--- config.mk ---
export PLATFORM = ihp-sg13g2
export DESIGN_NAME = sram_fifo_ctrl
export DESIGN_NICKNAME = d
export VERILOG_FILES = /design/src/rtl/sram_fifo_ctrl.sv
export SDC_FILE = /design/constraint.sdc
export NUM_CORES = 1
export LEC_CHECK = 0
export BUFFER_PORTS_ARGS = -buffer_cell sg13g2_buf_1
export CORE_AREA = 30 30 93 96
export CTS_CLUSTER_DIAMETER = 50
export DETAILED_ROUTE_END_ITERATION = 8
export DIE_AREA = 0 0 123 126
export PLACE_DENSITY = 0.71
export SLEW_MARGIN = 20
export SYNTH_ARGS = -nofsm -noshare
export SYNTH_HDL_FRONTEND = slang
export SYNTH_SLANG_ARGS = --single-unit
export TNS_END_PERCENT = 10
--- constraint.sdc ---
create_clock -name clk -period 1.7 [get_ports clk]
set_clock_uncertainty 0.1 [all_clocks]
set_input_delay 0.17 -clock clk [delete_from_list [all_inputs] [get_ports clk]]
set_output_delay 0.17 -clock clk [all_outputs]
set_load 0.05 [all_outputs]
--- src/rtl/sram_fifo_ctrl.sv ---
// FIFO controller for a single-port synchronous SRAM (1-cycle read latency).
// Optional sticky overflow/underflow flags are built when SRAM_FIFO_CTRL_ERR_EN is defined.
module sram_fifo_ctrl #(
    parameter int WIDTH  = 8,
    parameter int ADDR_W = 3
) (
    input  logic              clk,
    input  logic              rst,
    input  logic              push_valid,
    input  logic [WIDTH-1:0]  push_data,
    output logic              push_ready,
    input  logic              pop_req,
    output logic              pop_ready,
    output logic              pop_data_valid,
    output logic [WIDTH-1:0]  pop_data,
    output logic              full,
    output logic              empty,
    output logic [ADDR_W:0]   count,
    output logic              sram_read,
    output logic              sram_write,
    output logic [ADDR_W-1:0] sram_addr,
    output logic [WIDTH-1:0]  sram_wdata,
    input  logic [WIDTH-1:0]  sram_rdata
`ifdef SRAM_FIFO_CTRL_ERR_EN
    ,
    output logic              overflow,
    output logic              underflow
`endif
);

    localparam logic [ADDR_W:0] FULL_CNT = {1'b1, {ADDR_W{1'b0}}};

    typedef struct packed {
        logic push;
        logic pop;
    } grant_t;

    logic [ADDR_W-1:0] wrPtr, rdPtr;
    logic              prio;
    logic              pushOk, popOk;
    grant_t            grant;

    assign full  = (count == FULL_CNT);
    assign empty = (count == '0);

    // One SRAM op per cycle; prio picks the winner only when both are eligible.
    always_comb begin
        pushOk     = push_valid && !full;
        popOk      = pop_req && !empty;
        grant      = '0;
        if (!rst) begin
            grant.push = pushOk && (!popOk || !prio);
            grant.pop  = popOk && !grant.push;
        end
    end

    assign push_ready = grant.push;
    assign pop_ready  = grant.pop;
    assign sram_write = grant.push;
    assign sram_read  = grant.pop;
    assign sram_addr  = grant.push ? wrPtr : rdPtr;
    assign sram_wdata = push_data;
    assign pop_data   = sram_rdata;

    always_ff @(posedge clk or posedge rst) begin
        if (rst) begin
            wrPtr          <= '0;
            rdPtr          <= '0;
            count          <= '0;
            prio           <= 1'b0;
            pop_data_valid <= 1'b0;
        end else begin
            if (grant.push)
                wrPtr <= wrPtr + ADDR_W'(1);
            if (grant.pop)
                rdPtr <= rdPtr + ADDR_W'(1);
            if (grant.push)
                count <= count + (ADDR_W+1)'(1);
            else if (grant.pop)
                count <= count - (ADDR_W+1)'(1);
            // Loser of a contended cycle wins the next contention.
            if (pushOk && popOk)
                prio <= ~prio;
            pop_data_valid <= grant.pop;
        end
    end

`ifdef SRAM_FIFO_CTRL_ERR_EN
    always_ff @(posedge clk or posedge rst) begin
        if (rst) begin
            overflow  <= 1'b0;
            underflow <= 1'b0;
        end else begin
            if (push_valid && full)
                overflow <= 1'b1;
            if (pop_req && empty)
                underflow <= 1'b1;
        end
    end
`endif

endmodule

== Word-level counts from Yosys, hierarchy flattened ==
Cells that the tools add are included.
Storage, ports and cells
  flip-flop bits (word level): 12
  input port bits: 20
  output and inout port bits: 30
Operators by class
  add/sub/neg operators: 4
  eq/ne operators: 1
  muxes and demuxes: 4
  bitwise operators: 1
  reduce and logical (&&, ||, !) cells: 13
Operator list (count)
  $mux 4: 2
  $add 3x1->3 const B: 2
  $logic_and 1x1->1: 5
  $logic_not 1->1: 5
  $add 4x1->4 const B: 1
  $eq 4x4->1 const B: 1
  $logic_not 4->1: 1
  $sub 4x1->4 const B: 1
  $mux 3: 1
  $mux 2: 1
  $reduce_bool 2->1: 1
  $logic_or 1x1->1: 1
  $not 1->1: 1

== Logic depth before layout (Yosys ltp) ==
Gate-level depths: netlist of run 1.
  depth in word-level cells: 11
  mapped depth: 6
  depth with buffers taken out: 4

== Least setup slack after synthesis of run 1 ==
OpenSTA, ideal clock, no wires.
  path kind: reg2out
  from: reg count[0]
  to: out sram_read
  arrival: 1.624 ns
  required time: 1.430 ns
  path slack: -0.194 ns
  cell stages (with the launch flop): 5
  path buffers: 2
  cell sequence: dfrbpq_1 or3_1 buf_4 a221oi_1 buf_1
On the way
  cells in the longest elaborated chain, start to end: 9
  elaborated cells on any way between the ends: 12
  those cells by class: eq/ne: 1; mux: 1; reduce/logical: 10
Ends and longest elaborated chain
  start, declared: line 18  | output logic [ADDR_W:0] count,
  start signal, assigned: line 78  | count <= count + (ADDR_W+1)'(1);
  start signal, assigned: line 80  | count <= count - (ADDR_W+1)'(1);
  $logic_not 4->1: line 44  | assign empty = (count == '0);
  $logic_not 1->1: line 49  | popOk = pop_req && !empty;
  $logic_and 1x1->1: line 49
  $logic_not 1->1: line 52  | grant.push = pushOk && (!popOk || !prio);
  $logic_or 1x1->1: line 52
  $logic_and 1x1->1: line 52
  $logic_not 1->1: line 53  | grant.pop = popOk && !grant.push;
  $logic_and 1x1->1 *: line 53
  $mux 2 *: line 51  | if (!rst) begin
  end, declared: line 19  | output logic sram_read,
Every way passes the cells marked *; elsewhere a longest branch is shown, timed or not.

== Worst setup path in the final report of run 1 ==
  from: reg count[1]
  to: out sram_addr[2]
On the way
  cells in the longest elaborated chain, start to end: 8
  elaborated cells on any way between the ends: 11
  those cells by class: eq/ne: 1; mux: 2; reduce/logical: 8
Ends and longest elaborated chain
  $logic_not 4->1: line 44
  $logic_not 1->1: line 49
  $logic_and 1x1->1: line 49
  $logic_not 1->1: line 52
  $logic_or 1x1->1: line 52
  $logic_and 1x1->1 *: line 52
  $mux 2 *: line 51
  $mux 3 *: line 61  | assign sram_addr = grant.push ? wrPtr : rdPtr;
  end, declared: line 21  | output logic [ADDR_W-1:0] sram_addr,
Marks and branches as above.

==> flow_summary.json, run 1 <==
{
  "overflow": 0,
  "share_seq_of_total_power_pct": 50.8,
  "dieArea_mm2": 0.01550,
  "finalHoldViolCount": 0,
  "status": "finished, final reports clean",
  "start_kind": "register",
  "drive_gt1_share_pct": 11.83,
  "worstPathRequired_ns": 1.43,
  "syn_avg_cell_area_um2": 15.12,
  "rows": 17,
  "cap_violations": 0,
  "cts_buffers": 3,
  "tightestPinTransition_ns": 0.3591,
  "fin_nets": 114,
  "whs_ns": 0.1646,
  "viasPerCell": 5.828,
  "fmax_mhz": 627.6,
  "grt_pass1_vias": 585,
  "grt.total_usage_pct": 2.590,
  "synth_area_leader_cell": "dfrbpq_1",
  "clk_latency_ns": 0.17,
  "htree_levels": 1,
  "path_class": "reg2out",
  "critPathArrivalTime_ns": 1.32,
  "drv_fanout": 0,
  "clk_pin_slew_worst_paths_ns": 0.07,
  "min_period_ns": 1.593,
  "synth_top_area_share_pct": 44.69,
  "wl_um": 2885,
  "antenna_found_initial": 0,
  "combinationalPowerShare_pct": 41.4,
  "p_leak_nw": 168.4,
  "area_delta_synth_final_pct": 4.827,
  "internal_power_w": 0.0007796,
  "drc": 0,
  "ys_warn_count": 1,
  "dr.pass1.iters": 3,
  "ios": 50,
  "die_height_um": 126,
  "sw_frac_of_total_pct": 36.96,
  "grt_max_degree": 9,
  "period_share_pct": 93.72,
  "slew_headroom_pct": 85.68,
  "synth.area.top_cells": "dfrbpq_1, buf_1, xnor2_1",
  "power_density_mw_per_mm2": 897.1,
  "drtIter0Drc": 28,
  "start_util_pct": 32.81,
  "core_mm2": 0.004010,
  "clockPowerShare_pct": 7.8,
  "ys_seq_elements": 12,
  "yosysUniqueCellTypes": 25,
  "netlist_area_mm2": 0.001315,
  "root_buffer": "buf_2",
  "cts_tree": "done",
  "utilization_pct": 34.39,
  "taps": 0,
  "syn_inst": 87,
  "yosysSeqAreaShare_pct": 44.69,
  "wl_per_cell_um": 31.02,
  "synth_nets": 107,
  "cts_buffer_depth": 2,
  "setup_ws_ns": 0.1067,
  "rsz0062_at_grt": "false",
  "end_kind": "output port",
  "slew_viol_final": 0,
  "numClockSinks": 12,
  "dpl.hpwl_um": 2488,
  "antenna_left": 0,
  "antenna_cells": 0,
  "ir_worst_vdd_uv": 6518,
  "die_w_um": 123,
  "place_ws_ns": 0.2454,
  "grt_pass1_wl_um": 4248,
  "gp_congestion": 0.5031,
  "setup_viol": 0,
  "crit_path_max_fanout": 8,
  "hold_class": "in2reg",
  "io_buffers": 17,
  "dr_total_vias": 542,
  "p_switching_w": 0.0004572
}
==> synthesized netlist by cell type (all sizes together) <==
library cell / instances
buf: 20
dfrbpq: 12
nor2: 7
xnor2: 6
nand3: 5
o21ai: 5
nor2b: 4
inv: 3
mux2: 3
nand2: 3
nand2b: 3
a221oi: 2
a22oi: 2
and2: 2
or2: 2
xor2: 2
a21o: 1
a21oi: 1
nand4: 1
nor3: 1
nor4: 1
or3: 1
==> logic make-up (layout without fill, tap and decap cells) <==
kind of cell	count (synthesis)	count (layout)	synth area share, %
simple gates	30	30	20.41
flops	12	12	44.69
mux	3	3	4.138
buf+inv	23	29	12.97
xor+xnor	8	8	8.828
compound gates	11	11	8.960
==> metrics by stage <==
step,cell area (µm²),total power (W),TNS (ns),std cells
floorplan,1328,0.001055,-0.2234,87
global placement,1343,0.001151,0,89
detailed placement,1343,0.001160,0,89
CTS,1377,0.001256,0,93
global route,1379,0.001311,0,93
finish,1379,0.001237,0,93
==> metal layers <==
metal   share of wire, %  track usage, %  routed length (µm)  up-vias
Metal5                 0               0                   0        -
Metal3                48           4.480                1378        4
Metal2                52           6.005                1498      245
Metal4              0.24         0.05976                   7        0
Metal1                 -               -                   -      293
==> placed cells by master, fill, tap and decap left out <==
cell type | Yosys | layout
nor4_1 | 1 | 1
buf_2 | 1 | 4
dfrbpq_2 | 0 | 3
mux2_1 | 3 | 3
nand2_1 | 3 | 3
o21ai_1 | 5 | 5
buf_1 | 18 | 21
a22oi_1 | 2 | 2
nor2b_1 | 3 | 3
nor3_1 | 1 | 1
and2_1 | 2 | 2
nor2b_2 | 1 | 1
nand3_1 | 5 | 5
a221oi_1 | 2 | 2
a21o_1 | 1 | 1
xor2_1 | 2 | 2
or2_2 | 2 | 2
dfrbpq_1 | 12 | 9
xnor2_1 | 6 | 6
nor2_1 | 7 | 7
buf_8 | 0 | 1
nand4_1 | 1 | 1
a21oi_1 | 1 | 1
nand2b_1 | 3 | 3
or3_1 | 1 | 1
inv_1 | 3 | 3
==> sequential cells by signal, summed over array words and instances, names as in the netlist <==
| name | count |
|---|---|
| prio | 1 |
| rdPtr | 3 |
| wrPtr | 3 |
| count | 4 |
| pop_data_valid | 1 |
==> power groups by stage <==
stage | clock network (W) | logic, W | registers [W]
finish | 0.0000964 | 0.000513 | 0.000628
global route | 0.000112 | 0.000560 | 0.000639
CTS | 0.000101 | 0.000525 | 0.000630
detailed placement | 0 | 0.000521 | 0.000640
global placement | 0 | 0.000517 | 0.000635
floorplan | 0 | 0.000337 | 0.000718
==> repair_timing <==
item                                    4_1_cts  5_1_grt
hold buffers                                  0        0
gates resized for setup                       0        1
setup buffers                                 0        0
endpoints found under the hold margin         0        0
endpoints found under the setup margin        0        3
==> layout make-up <==
| type | count | area [µm²] |
|---|---|---|
| inverter | 3 | 16.33 |
| fill | 276 | 2631 |
| timing repair buffer | 22 | 177.8 |
| sequential | 12 | 593.3 |
| multi-input combinational | 52 | 557.0 |
| clock buffer | 4 | 34.47 |
==> final timing paths <==
path                       startpoint            to  slack (ns)  cells after the start
setup / recovery             count[1]  sram_addr[2]        0.11                      5
hold / removal             push_valid          prio        0.16                      3
setup reg to reg             count[1]      rdPtr[2]        0.39                      4
hold reg to reg              rdPtr[2]      rdPtr[2]        0.19                      1
max in group asynchronous         rst      rdPtr[1]        0.95                      3
min in group asynchronous         rst          prio        0.31                      2
==> critical path, stage by stage (launching register included) <==
cell	delay [ns]
dfrbpq_2	0.23
or3_1	0.23
a221oi_1	0.18
buf_2	0.16
mux2_1	0.18
buf_1	0.18
(Power assumes the default switching activity.)
==> inputs of run 2 (changes only) <==
- CORE_AREA: 30 30 93 96 -> 20 20 83 86
- DIE_AREA: 0 0 123 126 -> 0 0 103 106
- HOLD_SLACK_MARGIN: unset -> 0.08
- clock period: 1.7 -> 1.6 ns (I/O delays scaled with it)
==> run 2 against run 1 <==
Core utilization up 5.5 points. Setup slack improved by 0.023 ns. Global-route usage is 0.49 points higher. Die area shrank 30%. Via count is 3.7% higher. Cell count increased by 7.5%. Sequential share of layout area is 3.6 points lower. Combinational power increased by 21%. Register-to-register slack about the same. Sequential power grew 6.8%. Total power is 13% higher.
==> flow_summary.json, run 2 (same netlist as run 1, synthesis figures left out) <==
{
  "rr_startpoint": "count[1]",
  "largest_reg_flops": 4,
  "grt_max_degree": 9,
  "placed_cell_area_mm2": 0.001415,
  "end_kind": "output port",
  "path_class": "reg2out",
  "grt_pass1_wl_um": 3614,
  "gp_congestion": 0.4867,
  "top_register": "count",
  "critPathArrivalTime_ns": 1.21,
  "cts_buffer_depth": 2,
  "ios": 50,
  "worstPathRequired_ns": 1.34,
  "viasPerCell": 5.620,
  "min_period_ns": 1.470,
  "grt.total_usage_pct": 3.083,
  "taps": 0,
  "power_density_mw_per_mm2": 929.5,
  "overflow": 0,
  "cpPeakStageDelay_ns": 0.23,
  "cts_buffers": 3,
  "slew_headroom_pct": 89.64,
  "slew_viol_final": 0,
  "top_regs": "count: 4 flops, rdPtr: 3 flops, wrPtr: 3 flops",
  "dp.cells": 90,
  "cap_violations": 0,
  "grt_pass1_vias": 555,
  "final_cell_mix": "buf_1, dfrbpq_1, nor2_1",
  "design_area_mm2": 0.001504,
  "fmax_mhz": 680.3,
  "drc": 0,
  "status": "finished, final reports clean",
  "start_kind": "register",
  "clk_pin_slew_worst_paths_ns": 0.07,
  "drtIter0Drc": 56,
  "antenna_cells": 0,
  "ir_worst_vdd_uv": 4121,
  "tightestPinTransition_ns": 0.2598,
  "fin_cells": 100,
  "reg2reg_depth": 5,
  "numClockSinks": 12,
  "crit_path_max_fanout": 8,
  "postCtsHoldBufs": 0,
  "wl_um": 2325,
  "cp.depth": 6,
  "wl_per_cell_um": 23.25,
  "final_common_cell": "buf_1",
  "cp-endpoint": "sram_addr[0]",
  "dpl.hpwl_um": 1863,
  "fin_nets": 121,
  "antenna_found_initial": 0,
  "crit_family": "simple AND/OR/NAND/NOR gates",
  "slowest_stage": "dfrbpq_2",
  "root_buffer": "buf_2",
  "dieArea_mm2": 0.01092,
  "setup_viol": 0,
  "hold_class": "in2reg",
  "reg2reg_to": "rdPtr[1]",
  "period_share_pct": 91.87,
  "die_w_um": 103,
  "metal4_length_um": 15,
  "wl_metal2_um": 1299,
  "htree_levels": 1,
  "start_util_pct": 34.86,
  "utilization_pct": 39.86,
  "antenna_left": 0,
  "area_delta_synth_final_pct": 14.35,
  "setup_ws_ns": 0.1300,
  "finalHoldViolCount": 0,
  "path_cells": "or3_2, a221oi_1, buf_4, nand2_1, o21ai_1, buf_8",
  "setup_tns_ns": 0,
  "p_leak_nw": 148.6,
  "rows": 16,
  "dr_total_vias": 562,
  "place_ws_ns": 0.1367,
  "startpoint": "count[1]",
  "cts_tree": "done",
  "io_buffers": 17,
  "wl_metal3_um": 1010,
  "clk_latency_ns": 0.17,
  "drv_fanout": 0,
  "path_buf_inv": 2,
  "rsz0062_at_grt": "false",
  "core_mm2": 0.003774,
  "dr.pass1.iters": 2,
  "drive_gt1_share_pct": 17.00,
  "regToRegSetupSlack_ns": 0.39,
  "die_height_um": 106
}
-- run 2: routing by layer --
metal | up-vias | part of all wire, % | track usage [%]
Metal5 | - | 0 | 0
Metal4 | 0 | 0.65 | 0.09195
Metal3 | 10 | 43 | 4.937
Metal2 | 246 | 56 | 7.724
Metal1 | 306 | - | -
-- run 2: what timing repair did --
action	4_1_cts	5_1_grt
gates resized for setup	1	3
endpoints found under the setup margin	3	3
cloned	0	0
setup buffers	0	6
pin swaps	0	2
-- run 2: worst min path at each step --
| stage | startpoint | endpoint | slack [ns] | depth (start not counted) |
|---|---|---|---|---|
| global placement | wrPtr[2] | wrPtr[2] | 0.18 | 1 |
| global route | push_valid | prio | 0.14 | 3 |
| floorplan | rdPtr[2] | rdPtr[2] | 0.16 | 1 |
| detailed placement | wrPtr[2] | wrPtr[2] | 0.18 | 1 |
| CTS | push_valid | prio | 0.13 | 3 |
| finish | push_valid | prio | 0.14 | 3 |
-- run 2: report_power, final --
group          internal (W)  switching (W)
logic              0.000256       0.000365
registers          0.000597      0.0000743
clock network     0.0000445      0.0000617
total              0.000897       0.000501
-- run 2: layout make-up --
class / count / area, µm²
repair buffers: 29 / 301.2
multi-input cells: 52 / 558.8
clock buffers: 4 / 34.47
flip-flops and latches: 12 / 593.3
fillers: 248 / 2270
inverters: 3 / 16.33
-- run 2: worst reg2reg max path: stages (launching register included) --
cell and delay (ns):
dfrbpq_2 0.23, or3_2 0.20, a221oi_1 0.27, buf_1 0.15
nand2_1 0.07, xnor2_1 0.09
-- run 2: through the flow --
step / hold slack, ns / power [W]
finish: 0.1375 / 0.001398
global route: 0.1448 / 0.001482
detailed placement: 0.1812 / 0.001290
global placement: 0.1758 / 0.001278
CTS: 0.1281 / 0.001395
floorplan: 0.1600 / 0.001121
==> inputs of run 3 (changes only) <==
- CORE_AREA: 20 20 83 86 -> 18 18 81 84
- DIE_AREA: 0 0 103 106 -> 0 0 99 102
==> run 3 against run 2 <==
Worst hold slack gained 0.0077 ns. Die area fell by 7.5%. Cell count down 1.0%. Count of clock-buffer cells in the layout unchanged. Non-clock buffer count fell by 1. Final area is 0.48% lower. First-iteration DRC count shrank 27%. Sequential cell count did not move. Global-route usage rose by 0.24 points. Routed wire length shrank 6.2%. Sequential share of layout area increased by 0.19 points. Critical path type unchanged. Highest routed layer unchanged.
==> flow_summary.json, run 3 (same netlist as run 1, synthesis figures left out) <==
{
  "status": "finished, final reports clean",
  "slew_viol_final": 0,
  "drive_gt1_share_pct": 17.17,
  "share_seq_of_total_power_pct": 49.0,
  "setup_viol": 0,
  "fmax_mhz": 676.2,
  "min_period_ns": 1.479,
  "path_cells": "or3_2, a221oi_1, buf_4, nand2_1, o21ai_1, buf_8",
  "ir_worst_vdd_uv": 2913,
  "wl_um": 2180,
  "cap_violations": 0,
  "hold_depth": 3,
  "crit_family": "simple AND/OR/NAND/NOR gates",
  "drtIter0Drc": 41,
  "antenna_found_initial": 0,
  "postCtsHoldBufs": 0,
  "viasPerCell": 5.828,
  "worstPathRequired_ns": 1.34,
  "crit_path_max_fanout": 7,
  "rsz0062_at_grt": "false",
  "cts_tree": "done",
  "dieArea_mm2": 0.01010,
  "finalHoldViolCount": 0,
  "antenna_left": 0,
  "utilization_pct": 37.33,
  "dpl.hpwl_um": 1808,
  "grt.total_usage_pct": 3.327,
  "internal_power_w": 0.0008931,
  "drc": 0,
  "tightestPinTransition_ns": 0.2273,
  "hold_class": "in2reg",
  "cpPeakStageDelay_ns": 0.23,
  "htree_levels": 1,
  "root_buffer": "buf_2",
  "final_common_cell": "buf_1",
  "final_cell_mix": "buf_1, dfrbpq_1, nor2_1",
  "overflow": 0,
  "grt_pass1_vias": 583,
  "clk_pin_slew_worst_paths_ns": 0.07,
  "dr.pass1.iters": 4,
  "ios": 50,
  "startpoint": "count[0]",
  "fill_cells": 269,
  "period_share_pct": 92.43,
  "grt_max_degree": 9,
  "p_switching_w": 0.0004966,
  "top_register": "count",
  "slowest_stage": "or3_2",
  "clk_latency_ns": 0.17,
  "core_mm2": 0.004010,
  "power_density_mw_per_mm2": 928.5,
  "p_leak_nw": 163.5,
  "wl_per_cell_um": 22.02,
  "die_w_um": 99,
  "critPathArrivalTime_ns": 1.22,
  "clockPowerShare_pct": 7.3,
  "grt_pass1_wl_um": 3700,
  "die_height_um": 102,
  "io_buffers": 17,
  "setup_ws_ns": 0.1211,
  "slew_headroom_pct": 90.93,
  "gp_congestion": 0.4600,
  "area_delta_synth_final_pct": 13.79,
  "largest_reg_flops": 4,
  "p_total_w": 0.001390,
  "place_ws_ns": 0.1618,
  "numClockSinks": 12,
  "cts_buffers": 3,
  "cp.depth": 6,
  "start_util_pct": 32.81,
  "fin_nets": 120,
  "reg2reg_depth": 6,
  "rows": 17,
  "rr_startpoint": "count[0]",
  "cts_buffer_depth": 2,
  "taps": 0,
  "end_kind": "output port",
  "path_buf_inv": 2,
  "path_class": "reg2out",
  "hp-start": "push_valid",
  "start_kind": "register",
  "combinationalPowerShare_pct": 43.7,
  "setup_tns_ns": 0,
  "drv_fanout": 0,
  "top_regs": "count: 4 flops, rdPtr: 3 flops, wrPtr: 3 flops",
  "sw_frac_of_total_pct": 35.73,
  "antenna_cells": 0,
  "dr_total_vias": 577
}
[run 3: cell types whose count changed in the layout (fill, tap and decap cells not counted), sizes merged]
cell | before | now
buf | 33 | 32
[run 3: what timing repair did]
action,in CTS,in global routing
setup endpoints to repair,3,5
gates resized for setup,1,2
setup buffers,0,6
pin swaps,0,2
[run 3: final cells by class]
cell class                      instances  area (µm²)  share of cell area, %
Clock buffer                            4       34.47                  2.303
Sequential cell                        12       593.3                  39.64
Multi-Input combinational cell         52       558.8                  37.33
Inverter                                3       16.33                  1.091
Timing Repair Buffer                   28       293.9                  19.64
[run 3: per-stage QoR]
stage / area (µm²) / hold slack, ns / std cells
after floorplan: 1328 / 0.1600 / 87
after global placement: 1408 / 0.1802 / 89
after detailed placement: 1408 / 0.1821 / 89
after CTS: 1444 / 0.1375 / 93
after global routing: 1497 / 0.1475 / 99
final: 1497 / 0.1452 / 99
[run 3: path summary, 6_finish.rpt]
| kind | end | slack [ns] |
|---|---|---|
| max | sram_addr[0] | 0.12 |
| min | prio | 0.15 |
| max reg2reg | wrPtr[2] | 0.35 |
| min reg2reg | rdPtr[2] | 0.20 |
| max in group asynchronous | rdPtr[1] | 0.89 |
| min in group asynchronous | count[0] | 0.28 |
[run 3: power groups by stage]
stage                     registers [W]  logic [W]  clock network, W
after floorplan                0.000763   0.000358                 0
after global placement         0.000680   0.000596                 0
after detailed placement       0.000686   0.000603                 0
after CTS                      0.000679   0.000606          0.000107
after global routing           0.000695   0.000664          0.000117
final                          0.000680   0.000608          0.000102
[run 3: per-layer routing]
layer,up-vias,wire length (µm),GRT usage [%]
Metal2,266,1231,8.933
Metal5,-,0,0
Metal4,0,6,0
Metal1,305,-,-
Metal3,6,942,4.794
[run 3: worst reg2reg max path, stage delays in order (launching register included)]
cell and delay (ns):
dfrbpq_2 0.21, or3_2 0.23, a221oi_1 0.17, buf_4 0.15, buf_1 0.07, nand3_1 0.09
xnor2_1 0.11
